==> config.mk <==
export PLATFORM = ihp-sg13g2
export DESIGN_NAME = mem_arbiter
export DESIGN_NICKNAME = d
export VERILOG_FILES = /design/src/rtl/mem_arbiter.sv
export SDC_FILE = /design/constraint.sdc
export NUM_CORES = 1
export LEC_CHECK = 0
export BUFFER_PORTS_ARGS = -buffer_cell sg13g2_buf_2
export CORE_MARGIN = 25
export CORE_UTILIZATION = 50
export CTS_CLUSTER_SIZE = 8
export DETAILED_ROUTE_END_ITERATION = 10
export PLACE_DENSITY = 0.9
export SLEW_MARGIN = 15
export SYNTH_ARGS = -nofsm -noshare
export SYNTH_HDL_FRONTEND = slang
export SYNTH_SLANG_ARGS = --single-unit
==> constraint.sdc <==
create_clock -name CLK -period 1.7 [get_ports CLK]
set_clock_uncertainty 0.15 [all_clocks]
set_input_delay 0.425 -clock CLK [delete_from_list [all_inputs] [get_ports CLK]]
set_output_delay 0.425 -clock CLK [all_outputs]
set_load 0.005 [all_outputs]
==> src/rtl/mem_arbiter.sv <==
// mem_arbiter - round-robin req/ack arbiter sharing one memory port between fetch and data sides.
// Revision 1.0
`default_nettype none
`timescale 1ns/1ps

module mem_arbiter #(
    parameter int ADDR_W  = 32,
    parameter int DATA_W  = 32,
    parameter int TIMEOUT = 15
) (
    input  logic              CLK,
    input  logic              RES,
    input  logic              iReq,
    input  logic [ADDR_W-1:0] iAddr,
    output logic              iAck,
    output logic [DATA_W-1:0] iRdata,
    output logic              iErr,
    input  logic              dReq,
    input  logic              dWe,
    input  logic [ADDR_W-1:0] dAddr,
    input  logic [DATA_W-1:0] dWdata,
    output logic              dAck,
    output logic [DATA_W-1:0] dRdata,
    output logic              dErr,
    output logic              memEn,
    output logic              memWe,
    output logic [ADDR_W-1:0] memAddr,
    output logic [DATA_W-1:0] memWdata,
    input  logic [DATA_W-1:0] memRdata,
    input  logic              memReady
);

    localparam int               CNT_W   = $clog2(TIMEOUT + 1);
    localparam logic [CNT_W-1:0] TO_LAST = CNT_W'(TIMEOUT - 1);

    typedef enum logic [1:0] {
        IDLE   = 2'd0,
        I_BUSY = 2'd1,
        D_BUSY = 2'd2,
        RESP   = 2'd3
    } state_t;

    state_t            state;
    state_t            state_nx;
    logic              last_d;      // side of the most recent grant, also the side being served
    logic [CNT_W-1:0]  wait_cnt;
    logic [ADDR_W-1:0] lat_addr;
    logic              lat_we;
    logic [DATA_W-1:0] lat_wdata;
    logic [DATA_W-1:0] i_rdata;
    logic [DATA_W-1:0] d_rdata;
    logic              i_err;
    logic              d_err;
    logic              start_i;
    logic              start_d;
    logic              done_ok;
    logic              done_to;
    logic              busy;

    assign busy = (state == I_BUSY) || (state == D_BUSY);

    always_comb begin
        state_nx = state;
        start_i  = 1'b0;
        start_d  = 1'b0;
        done_ok  = 1'b0;
        done_to  = 1'b0;
        case (state)
            IDLE: begin
                // On a tie the side opposite the previous grant wins
                if (iReq && (!dReq || last_d)) begin
                    start_i  = 1'b1;
                    state_nx = I_BUSY;
                end else if (dReq) begin
                    start_d  = 1'b1;
                    state_nx = D_BUSY;
                end
            end
            I_BUSY, D_BUSY: begin
                if (memReady) begin
                    done_ok  = 1'b1;
                    state_nx = RESP;
                end else if (wait_cnt == TO_LAST) begin
                    done_to  = 1'b1;
                    state_nx = RESP;
                end
            end
            RESP:    state_nx = IDLE;
            default: state_nx = IDLE;
        endcase
    end

    always_ff @(posedge CLK) begin
        if (RES) begin
            state     <= IDLE;
            last_d    <= 1'b1;
            wait_cnt  <= '0;
            lat_addr  <= '0;
            lat_we    <= 1'b0;
            lat_wdata <= '0;
            i_rdata   <= '0;
            d_rdata   <= '0;
            i_err     <= 1'b0;
            d_err     <= 1'b0;
        end else begin
            state <= state_nx;
            if (start_i) begin
                lat_addr  <= iAddr;
                lat_we    <= 1'b0;
                lat_wdata <= '0;
                last_d    <= 1'b0;
                wait_cnt  <= '0;
            end
            if (start_d) begin
                lat_addr  <= dAddr;
                lat_we    <= dWe;
                lat_wdata <= dWdata;
                last_d    <= 1'b1;
                wait_cnt  <= '0;
            end
            if (done_ok || done_to) begin
                if (last_d) begin
                    d_rdata <= done_ok ? memRdata : '0;
                    d_err   <= done_to;
                end else begin
                    i_rdata <= done_ok ? memRdata : '0;
                    i_err   <= done_to;
                end
            end else if (busy && (wait_cnt != TO_LAST)) begin
                wait_cnt <= wait_cnt + 1'b1;
            end
        end
    end

    assign memEn    = busy;
    assign memWe    = busy && lat_we;
    assign memAddr  = lat_addr;
    assign memWdata = lat_wdata;
    assign iAck     = (state == RESP) && !last_d;
    assign dAck     = (state == RESP) && last_d;
    assign iRdata   = i_rdata;
    assign iErr     = i_err;
    assign dRdata   = d_rdata;
    assign dErr     = d_err;

endmodule

`default_nettype wire

==> flow_summary_export.csv, run 1 <==
group,metric,value,unit
run_status,status,"finished, violations left",
run_status,violations,"max-fanout violations",
global_route,grt_pass1_wl,46200,µm
cells_and_area,ff_latch_area,0.00676,mm²
hold_path,hp-class,"in2reg",
timing,hold_viol,0,
timing,relSlewSlack,88.8,%
critical_path,critPathKind,"reg2out",
hold_path,min_from,"iAddr[20]",
global_route,grt_pass1_vias,6341,
critical_path,r2r_slack,0.22,ns
global_route,grt_max_degree,17,
timing,setup_viol,0,
critical_path,critPathLaunchType,"flop",
routing,wl_metal4,1150,µm
critical_path,r2r_end,"dRdata[21]",
power_and_ir_drop,ir_drop,11.4,mV
logic_synthesis,yosysUniqueCellTypes,30,
cts,clkTransAtPathRegs,0.03,ns
timing,fmax,631,MHz
place,place_congestion,0.624,
routing,drt-vias-per-instance,5.28,
timing,rsz0062_at_grt,"false",
power_and_ir_drop,powerDensity,581,mW/mm²
cts,cts.sinks,138,
timing,period_share,93.2,%
cells_and_area,multi_input_area,0.00382,mm²
die,placeableCoreArea,0.0221,mm²
hold_path,hold_path_end,"memAddr[20]",
routing,post-route-drc-count,0,
critical_path,required,1.12,ns
power_and_ir_drop,p_leak,479,nW
critical_path,crit_path_start,"state[0]",
place,dp_hpwl,25700,µm
hold_path,worstHoldPathCells,3,
die,die_area,0.0403,mm²
cells_and_area,antenna_cells,0,
timing,layout_min_cycle_time,1.58,ns
routing,num_vias,6029,
logic_synthesis,synth_area,0.0114,mm²
timing,worst_slew_pin_slew,0.280,ns
cells_and_area,nNetsFinal,1267,
cts,insertion_delay,0.37,ns
routing,drt_wl_total,31900,µm
critical_path,cp-end-kind,"primary output",
critical_path,worst_r2r_startpoint,"state[0]",
die,well_tap_count,0,
global_route,grt.overflow.total,0,
flow_run,drv_cap,0,
die,die_h,201,µm
logic_synthesis,synth_warnings,1,
routing,wl_per_cell,28.0,µm
cells_and_area,fill_cells,961,
global_route,track_usage,10.4,%
die,row_count,39,
cts,cts_buffer_depth,3,
cells_and_area,synthToLayoutAreaGrowth,45.6,%
die,io_pins,268,
timing,maxSlewViolCount,0,
die,initial_core_util,51.3,%
critical_path,cp_max_fo,6,
cells_and_area,drive_above_1_share,34.6,%
routing,route.layer.metal2.wl,16700,µm
logic_synthesis,syn_area_per_cell,17.7,µm²
logic_synthesis,ys_ff_latch,138,
global_route,antenna_found_initial,0,
cts,numCtsBuffers,49,
power_and_ir_drop,power,0.00960,W
place,io_buffer_count,267,
routing,first_iter_violations,455,
routing,route.metal3.wl,14000,µm
cts,cts_hold_buf,0,
routing,ant_nets,0,
logic_synthesis,synth_cells,641,
cts,h-tree-depth,5,
logic_synthesis,yosysSeqAreaShare,59.6,%
timing,drv_fanout,1,
cts,cts_tree,"done",
die,fp.dieW,201,µm
critical_path,worstPathArrival,1.01,ns
critical_path,worstRegToRegCells,6,
timing,tns,0,ns
cts,cts_root_buf,"buf_8",
routing,first_pass_iters,5,
-- layout make-up --
type	count	area share, %
clock inverters	10	0.329
tie cells	138	6.06
flip-flops and latches	138	40.9
inverters	41	1.35
clock buffers	49	9.10
multi-input cells	406	23.1
repair buffers	359	19.1
-- cells in the mapped netlist --
| library cell | n | share of area [%] |
|---|---|---|
| and2_1 | 2 | 0.16 |
| inv_1 | 41 | 2.0 |
| a221oi_1 | 1 | 0.13 |
| and3_1 | 1 | 0.11 |
| nand2_2 | 29 | 2.8 |
| a21oi_2 | 29 | 3.7 |
| tiehi | 1 | 0.064 |
| nor2_1 | 7 | 0.45 |
| buf_2 | 15 | 1.2 |
| a21oi_1 | 75 | 6.0 |
| nor3_1 | 3 | 0.24 |
| buf_16 | 1 | 0.40 |
| a22oi_1 | 32 | 3.1 |
| nor4_1 | 2 | 0.19 |
| xnor2_1 | 4 | 0.51 |
| nor2_2 | 1 | 0.096 |
| or4_1 | 1 | 0.13 |
| nor4_2 | 1 | 0.19 |
| buf_8 | 4 | 0.83 |
| buf_1 | 34 | 2.2 |
| nor2b_1 | 3 | 0.24 |
| nand2_1 | 105 | 6.7 |
| nor3_2 | 2 | 0.29 |
| nand2b_1 | 4 | 0.32 |
| o21ai_1 | 99 | 7.9 |
| nand3b_1 | 1 | 0.11 |
| buf_4 | 1 | 0.13 |
| or3_1 | 1 | 0.11 |
| dfrbpq_1 | 138 | 60 |
| or2_1 | 3 | 0.24 |
-- layer usage --
layer | vias to the layer above | GRT usage, % | share of wire (%)
Metal1 | 3129 | - | -
Metal2 | 2720 | 26.1 | 52
Metal3 | 178 | 16.3 | 44
Metal4 | 2 | 0.122 | 3.6
Metal5 | - | 0 | 0.013
-- through the flow --
| stage | hold slack, ns | setup slack (ns) | instances | utilization, % | area (µm²) |
|---|---|---|---|---|---|
| after floorplan | 0.110 | 0.319 | 778 | - | 12300 |
| after global placement | 0.121 | 0.202 | 1081 | 67.5 | 15000 |
| after detailed placement | 0.127 | 0.127 | 1081 | 67.5 | 15000 |
| after CTS | 0.0489 | 0.0489 | 1141 | 74.6 | 16500 |
| after global routing | 0.0437 | 0.0273 | 1141 | 74.6 | 16500 |
| final | 0.0779 | 0.116 | 1141 | 74.6 | 16500 |
-- cell usage in the layout (no fill, tap or decap), types with 4 or more instances in the layout --
cell | netlist | layout
a21oi_1 | 75 | 75
inv_1 | 41 | 51
nand2b_1 | 4 | 4
dfrbpq_1 | 138 | 137
tiehi | 1 | 138
buf_4 | 1 | 4
xnor2_1 | 4 | 4
nand2_2 | 29 | 29
a22oi_1 | 32 | 32
a21oi_2 | 29 | 29
buf_2 | 15 | 278
buf_8 | 4 | 34
o21ai_1 | 99 | 99
nand2_1 | 105 | 105
buf_1 | 34 | 76
buf_16 | 1 | 16
nor2_1 | 7 | 7
-- critical path: stages, from the launching register on --
cell and delay, ns:
dfrbpq_1 0.25, xnor2_1 0.13, buf_1 0.13, nor2b_1 0.04, buf_2 0.09
-- where the power goes --
| part | total, W | switching, W | internal, W |
|---|---|---|---|
| Clock | 0.00398 | 0.00117 | 0.00280 |
| Combinational | 0.000866 | 0.000508 | 0.000358 |
| Sequential | 0.00475 | 0.0000811 | 0.00467 |
-- registers in the layout (all words and copies together), names as in the netlist --
signal    flops
dErr          1
dRdata       32
iErr          1
iRdata       32
last_d        1
lat_we        1
memAddr      32
memWdata     32
state         2
wait_cnt      4
-- timing repair --
| action | 4_1_cts | 5_1_grt |
|---|---|---|
| setup buffers | 1 | 0 |
| resized for setup | 0 | 1 |
| pin swaps | 1 | 0 |
| setup endpoints to repair | 2 | 2 |
-- how the worst max path moves through the flow --
stage / endpoint / cells past startpoint
CTS: memWe / 4
finish: memWe / 4
global placement: memAddr[11] / 7
global route: memWe / 4
floorplan: iRdata[11] / 6
detailed placement: memAddr[28] / 7
-- cells by family (layout without fill, tap and decap cells) --
logic type	Yosys count	after routing	synth area share (%)
buffers and inverters	96	459	6.70
DFF	138	138	59.6
AOI/OAI and AO/OA	236	236	20.8
other	1	138	0.0639
xor gates and xnor gates	4	4	0.511
and+or+nand+nor	166	166	12.4
Power figures use the tool's default switching activity.
==> run 2, diff against run 1 <==
BUFFER_PORTS_ARGS = unset   (was -buffer_cell sg13g2_buf_2)
DONT_BUFFER_PORTS = 1   (was unset)
PLACE_DENSITY = 0.76   (was 0.9)
==> run 2 against run 1 <==
Cell count fell by 22%. Critical path type unchanged. The flow finishes with violations (negative hold slack, max-fanout violations). Fmax rose by 0.93%. Sequential power rose by 1%. Worst hold slack got worse by 0.098 ns. Critical path depth fell by 1.
==> flow_summary_export.csv, run 2 (synthesis gave the netlist of run 1 again) <==
group,metric,value,unit
timing,whs,-0.0205,ns
cts,h-tree-depth,5,
critical_path,critical-path-top-delay-family,"flip-flops",
global_route,globalRoutemetal3Util,14.5,%
timing,setup_viol,0,
routing,route.metal3.wl,12700,µm
routing,num_vias,5253,
critical_path,cp_cell_sequence,"xnor2_1, buf_2, nor2b_1",
routing,post-route-drc-count,0,
routing,drt_wl_total,28900,µm
routing,wl_metal4,1070,µm
die,row_count,39,
power_and_ir_drop,switchingPower,0.00165,W
global_route,grt_pass1_wl,40700,µm
cells_and_area,layout_common_cells,"138 x dfrbpq_1, 138 x tiehi, 105 x nand2_1",
critical_path,slowest_delay,0.26,ns
cts,cts_tree,"done",
power_and_ir_drop,comb_power_share,6.3,%
routing,first_iter_violations,297,
cells_and_area,drive_above_1_share,14.2,%
hold_path,hp-class,"in2reg",
die,well_tap_count,0,
cells_and_area,synthToLayoutAreaGrowth,28.2,%
die,die_area,0.0403,mm²
critical_path,critPathSlowestCell,"dfrbpq_1",
cells_and_area,nNetsFinal,1013,
critical_path,path_buf_inv,1,
cts,clkTransAtPathRegs,0.02,ns
power_and_ir_drop,p_int,0.00770,W
power_and_ir_drop,powerDensity,643,mW/mm²
timing,worst_slew_pin_slew,0.300,ns
global_route,track_usage,9.21,%
die,fp.dieW,201,µm
power_and_ir_drop,clkPwrFrac,42.4,%
critical_path,critPathKind,"reg2out",
cts,cts.sinks,138,
timing,rsz0062_at_grt,"false",
cts,cts_root_buf,"buf_8",
global_route,busiest_layer,"Metal2",
power_and_ir_drop,p_leak,584,nW
timing,drv_fanout,1,
timing,fmax,637,MHz
cts,insertion_delay,0.37,ns
run_status,status,"finished, violations left",
place,io_buffer_count,0,
routing,ant_nets,0,
global_route,use_metal4,0.189,%
timing,maxSlewViolCount,0,
power_and_ir_drop,ir_drop,11.5,mV
cells_and_area,antenna_cells,0,
timing,layout_min_cycle_time,1.57,ns
routing,route.layer.metal2.wl,15200,µm
routing,drt-vias-per-instance,5.92,
place,dp_hpwl,22300,µm
die,die_h,201,µm
global_route,grt.overflow.total,0,
timing,relSlewSlack,88.0,%
timing,period_share,92.3,%
routing,first_pass_iters,4,
critical_path,cp_max_fo,7,
timing,tns,0,ns
power_and_ir_drop,swShare,17.7,%
power_and_ir_drop,p_seq_share,51.4,%
routing,wl_per_cell,32.6,µm
global_route,grt.metal2_usage,23.1,%
cts,numCtsBuffers,49,
global_route,antenna_found_initial,0,
critical_path,required,1.12,ns
place,place_congestion,0.601,
cts,cts_buffer_depth,3,
run_status,violations,"negative hold slack, max-fanout violations",
global_route,grt_pass1_vias,5315,
die,io_pins,268,
critical_path,worstPathArrival,0.99,ns
timing,hold_viol,12,
global_route,grt_max_degree,105,
critical_path,cp-end-kind,"primary output",
flow_run,drv_cap,0,
die,placeableCoreArea,0.0221,mm²
critical_path,critPathLaunchType,"flop",
die,initial_core_util,51.3,%
## run 2: changes by cell type in the layout (fill, tap and decap cells not counted), sizes merged
cell	delta
dlygate4sd3	+40
buf	-294
## run 2: stage by stage
| step | cells | total power (W) | setup slack (ns) | utilization [%] | cell area, µm² |
|---|---|---|---|---|---|
| 3_3_place_gp | 787 | 0.00531 | 0.190 | 55.7 | 12300 |
| 2_1_floorplan | 778 | 0.00519 | 0.319 | - | 12300 |
| 3_5_place_dp | 787 | 0.00534 | 0.115 | 55.7 | 12300 |
| 6_report | 887 | 0.00935 | 0.131 | 65.7 | 14500 |
| 4_1_cts | 876 | 0.00935 | 0.0985 | 64.9 | 14400 |
| 5_1_grt | 887 | 0.00962 | 0.0111 | 65.7 | 14500 |
## run 2: final timing paths
check / cells after the start / to / from / slack (ns)
setup reg to reg: 7 / iRdata[25] / state[0] / 0.14
hold / removal: 1 / memAddr[3] / RES / -0.02
hold reg to reg: 2 / lat_we / lat_we / 0.15
setup / recovery: 3 / memWe / state[0] / 0.13
## run 2: final cells by class
cell class | count | area, µm²
clock buffer | 49 | 1500
clock inverter | 10 | 54.4
fill | 1024 | 7600
inverter | 41 | 223
multi-input combinational | 406 | 3820
sequential | 138 | 6760
tie | 138 | 1000
timing repair buffer | 105 | 1180
## run 2: routing by layer
layer / part of all wire (%) / vias to the layer above
Metal1: - / 2622
Metal2: 53 / 2462
Metal3: 44 / 169
Metal4: 3.7 / 0
Metal5: 0 / -
## run 2: power by group through the flow
stage	Sequential, W	Clock [W]	Combinational (W)
finish	0.00480	0.00396	0.000586
global route	0.00482	0.00414	0.000656
global placement	0.00483	0	0.000477
CTS	0.00481	0.00399	0.000553
floorplan	0.00476	0	0.000426
detailed placement	0.00484	0	0.000501
## run 2: what timing repair did
item / 4_1_cts / 5_1_grt
gates cloned: 0 / 0
endpoints found under the hold margin: 31 / 11
resized for setup: 0 / 2
hold buffers: 29 / 11
pin swaps: 1 / 0
setup buffers: 1 / 0
setup endpoints to repair: 2 / 3
==> run 3, diff against run 2 <==
PLACE_DENSITY = 0.79   (was 0.76)
clock period = 1.4 ns   (was 1.7 ns; I/O delays follow)
==> run 3 against run 2 <==
Combinational power grew 77%. Critical path depth is the same. Critical path type unchanged. Sequential share of layout area shrank 5.1 points. Flip-flop and latch count stayed put. The flow finishes with violations (max-fanout violations). Largest cell class unchanged. Register-to-register slack got worse by 0.07 ns. Worst hold slack improved by 0.033 ns. Global-route usage is 1.9 points higher. Via count up 17%. Clock power is 22% higher. First-iteration DRC count grew 79%. Final area increased by 12%. Sequential power grew 22%.
==> flow_summary_export.csv, run 3 (synthesis gave the netlist of run 1 again) <==
group,metric,value,unit
routing,first_iter_violations,533,
hold_path,min_from,"memReady",
routing,drt-vias-per-instance,6.16,
cells_and_area,antenna_cells,0,
global_route,track_usage,11.1,%
power_and_ir_drop,ir_drop,14.0,mV
place,dpl_cell_area,0.0125,mm²
cells_and_area,synthToLayoutAreaGrowth,44.0,%
place,dp_hpwl,22800,µm
die,io_pins,268,
cells_and_area,layout_common_cells,"138 x tiehi, 136 x dfrbpq_1, 123 x dlygate4sd3_1",
routing,num_vias,6144,
cts,numCtsBuffers,49,
timing,setup_viol,0,
hold_path,hp-class,"in2reg",
routing,drt_wl_total,34400,µm
die,die_area,0.0403,mm²
timing,drv_fanout,1,
cts,cts_tree,"done",
die,well_tap_count,0,
power_and_ir_drop,power,0.0117,W
critical_path,worstRegToRegCells,7,
critical_path,required,0.90,ns
critical_path,r2r_slack,0.07,ns
global_route,grt_max_degree,42,
cts,h-tree-depth,5,
place,post-place-cells,789,
cells_and_area,final_common_cell,"tiehi",
hold_path,hold_path_end,"wait_cnt[3]",
cells_and_area,final_area,0.0163,mm²
cts,cts_root_buf,"buf_8",
timing,hold_viol,0,
run_status,status,"finished, violations left",
power_and_ir_drop,powerDensity,718,mW/mm²
routing,wl_per_cell,34.5,µm
cells_and_area,final_cells,998,
place,place_congestion,0.591,
global_route,antenna_found_initial,0,
timing,rsz0062_at_grt,"true",
critical_path,worstPathArrival,0.88,ns
timing,tns,0,ns
timing,fmax,727,MHz
critical_path,cp_max_fo,4,
timing,maxSlewViolCount,0,
place,io_buffer_count,0,
flow_run,drv_cap,0,
timing,layout_min_cycle_time,1.38,ns
cts,insertion_delay,0.36,ns
global_route,grt_pass1_vias,5924,
cells_and_area,drive_above_1_share,16.0,%
die,row_count,39,
routing,post-route-drc-count,0,
power_and_ir_drop,p_leak,517,nW
cts,cts.sinks,138,
critical_path,critPathLaunchType,"flop",
die,die_h,201,µm
timing,worst_slew_pin_slew,0.283,ns
global_route,grt.overflow.total,0,
critical_path,r2r_end,"memAddr[3]",
hold_path,worstHoldPathCells,3,
critical_path,worst_r2r_startpoint,"last_d",
timing,relSlewSlack,88.7,%
die,placeableCoreArea,0.0221,mm²
timing,period_share,98.3,%
global_route,grt_pass1_wl,48700,µm
routing,first_pass_iters,5,
cts,clkTransAtPathRegs,0.03,ns
routing,ant_nets,0,
critical_path,critPathKind,"reg2out",
run_status,violations,"max-fanout violations",
critical_path,cp-end-kind,"primary output",
cts,cts_buffer_depth,3,
critical_path,crit_path_start,"state[1]",
cells_and_area,nNetsFinal,1124,
die,initial_core_util,51.3,%
cells_and_area,utilization,73.8,%
die,fp.dieW,201,µm
==> run 3: changes by cell type in the layout (fill, tap and decap cells not counted), moves of 4 or more <==
cell | previous run | this run
buf_1 | 50 | 54
buf_2 | 13 | 21
buf_4 | 0 | 8
buf_8 | 35 | 43
dlygate4sd3_1 | 40 | 123
==> run 3: through the flow <==
step | setup slack, ns | hold slack (ns)
3_3_place_gp | 0.0460 | 0.149
5_1_grt | -0.0232 | 0.00105
3_5_place_dp | -0.0156 | 0.154
2_1_floorplan | 0.0941 | 0.110
4_1_cts | 0.00160 | 0.00120
6_report | 0.0239 | 0.0122
==> run 3: worst max-delay path by stage <==
stage | endpoint | slack (ns) | depth (start not counted)
4_1_cts | memEn | 0.002 | 3
6_report | memWe | 0.02 | 3
3_5_place_dp | memAddr[6] | -0.02 | 6
2_1_floorplan | iRdata[11] | 0.09 | 6
3_3_place_gp | memAddr[7] | 0.05 | 6
5_1_grt | iAck | -0.02 | 3
==> run 3: final cells by class <==
type                       instances  area [µm²]
timing repair buffer             216        2940
sequential                       138        6760
fill                             866        5810
multi-input combinational        406        3840
clock inverter                    10        54.4
inverter                          41         230
clock buffer                      49        1500
tie                              138        1000
==> run 3: what timing repair did <==
item                                   in CTS  in global routing
pin swaps                                   1                  5
setup endpoints to repair                   4                 48
hold buffers                              122                  1
endpoints found under the hold margin     132                  1
gates resized for setup                     6                 12
setup buffers                               6                  4
==> run 3: critical path: stages (launching register included) <==
cell and delay [ns]:
dfrbpq_2 0.20, xnor2_1 0.12, buf_4 0.15, nor2b_2 0.04
==> run 3: layer usage <==
metal	routed length [µm]	part of all wire [%]	track usage (%)	vias up
Metal3	14000	41	15.9	340
Metal1	-	-	-	2860
Metal4	2390	6.9	1.02	5
Metal2	18000	52	29.0	2939
Metal5	17	0.049	0	-
==> run 3: power by group <==
group	switching, W	internal, W	total (W)
registers	0.000162	0.00567	0.00584
logic	0.000568	0.000476	0.00104
clock network	0.00144	0.00340	0.00485
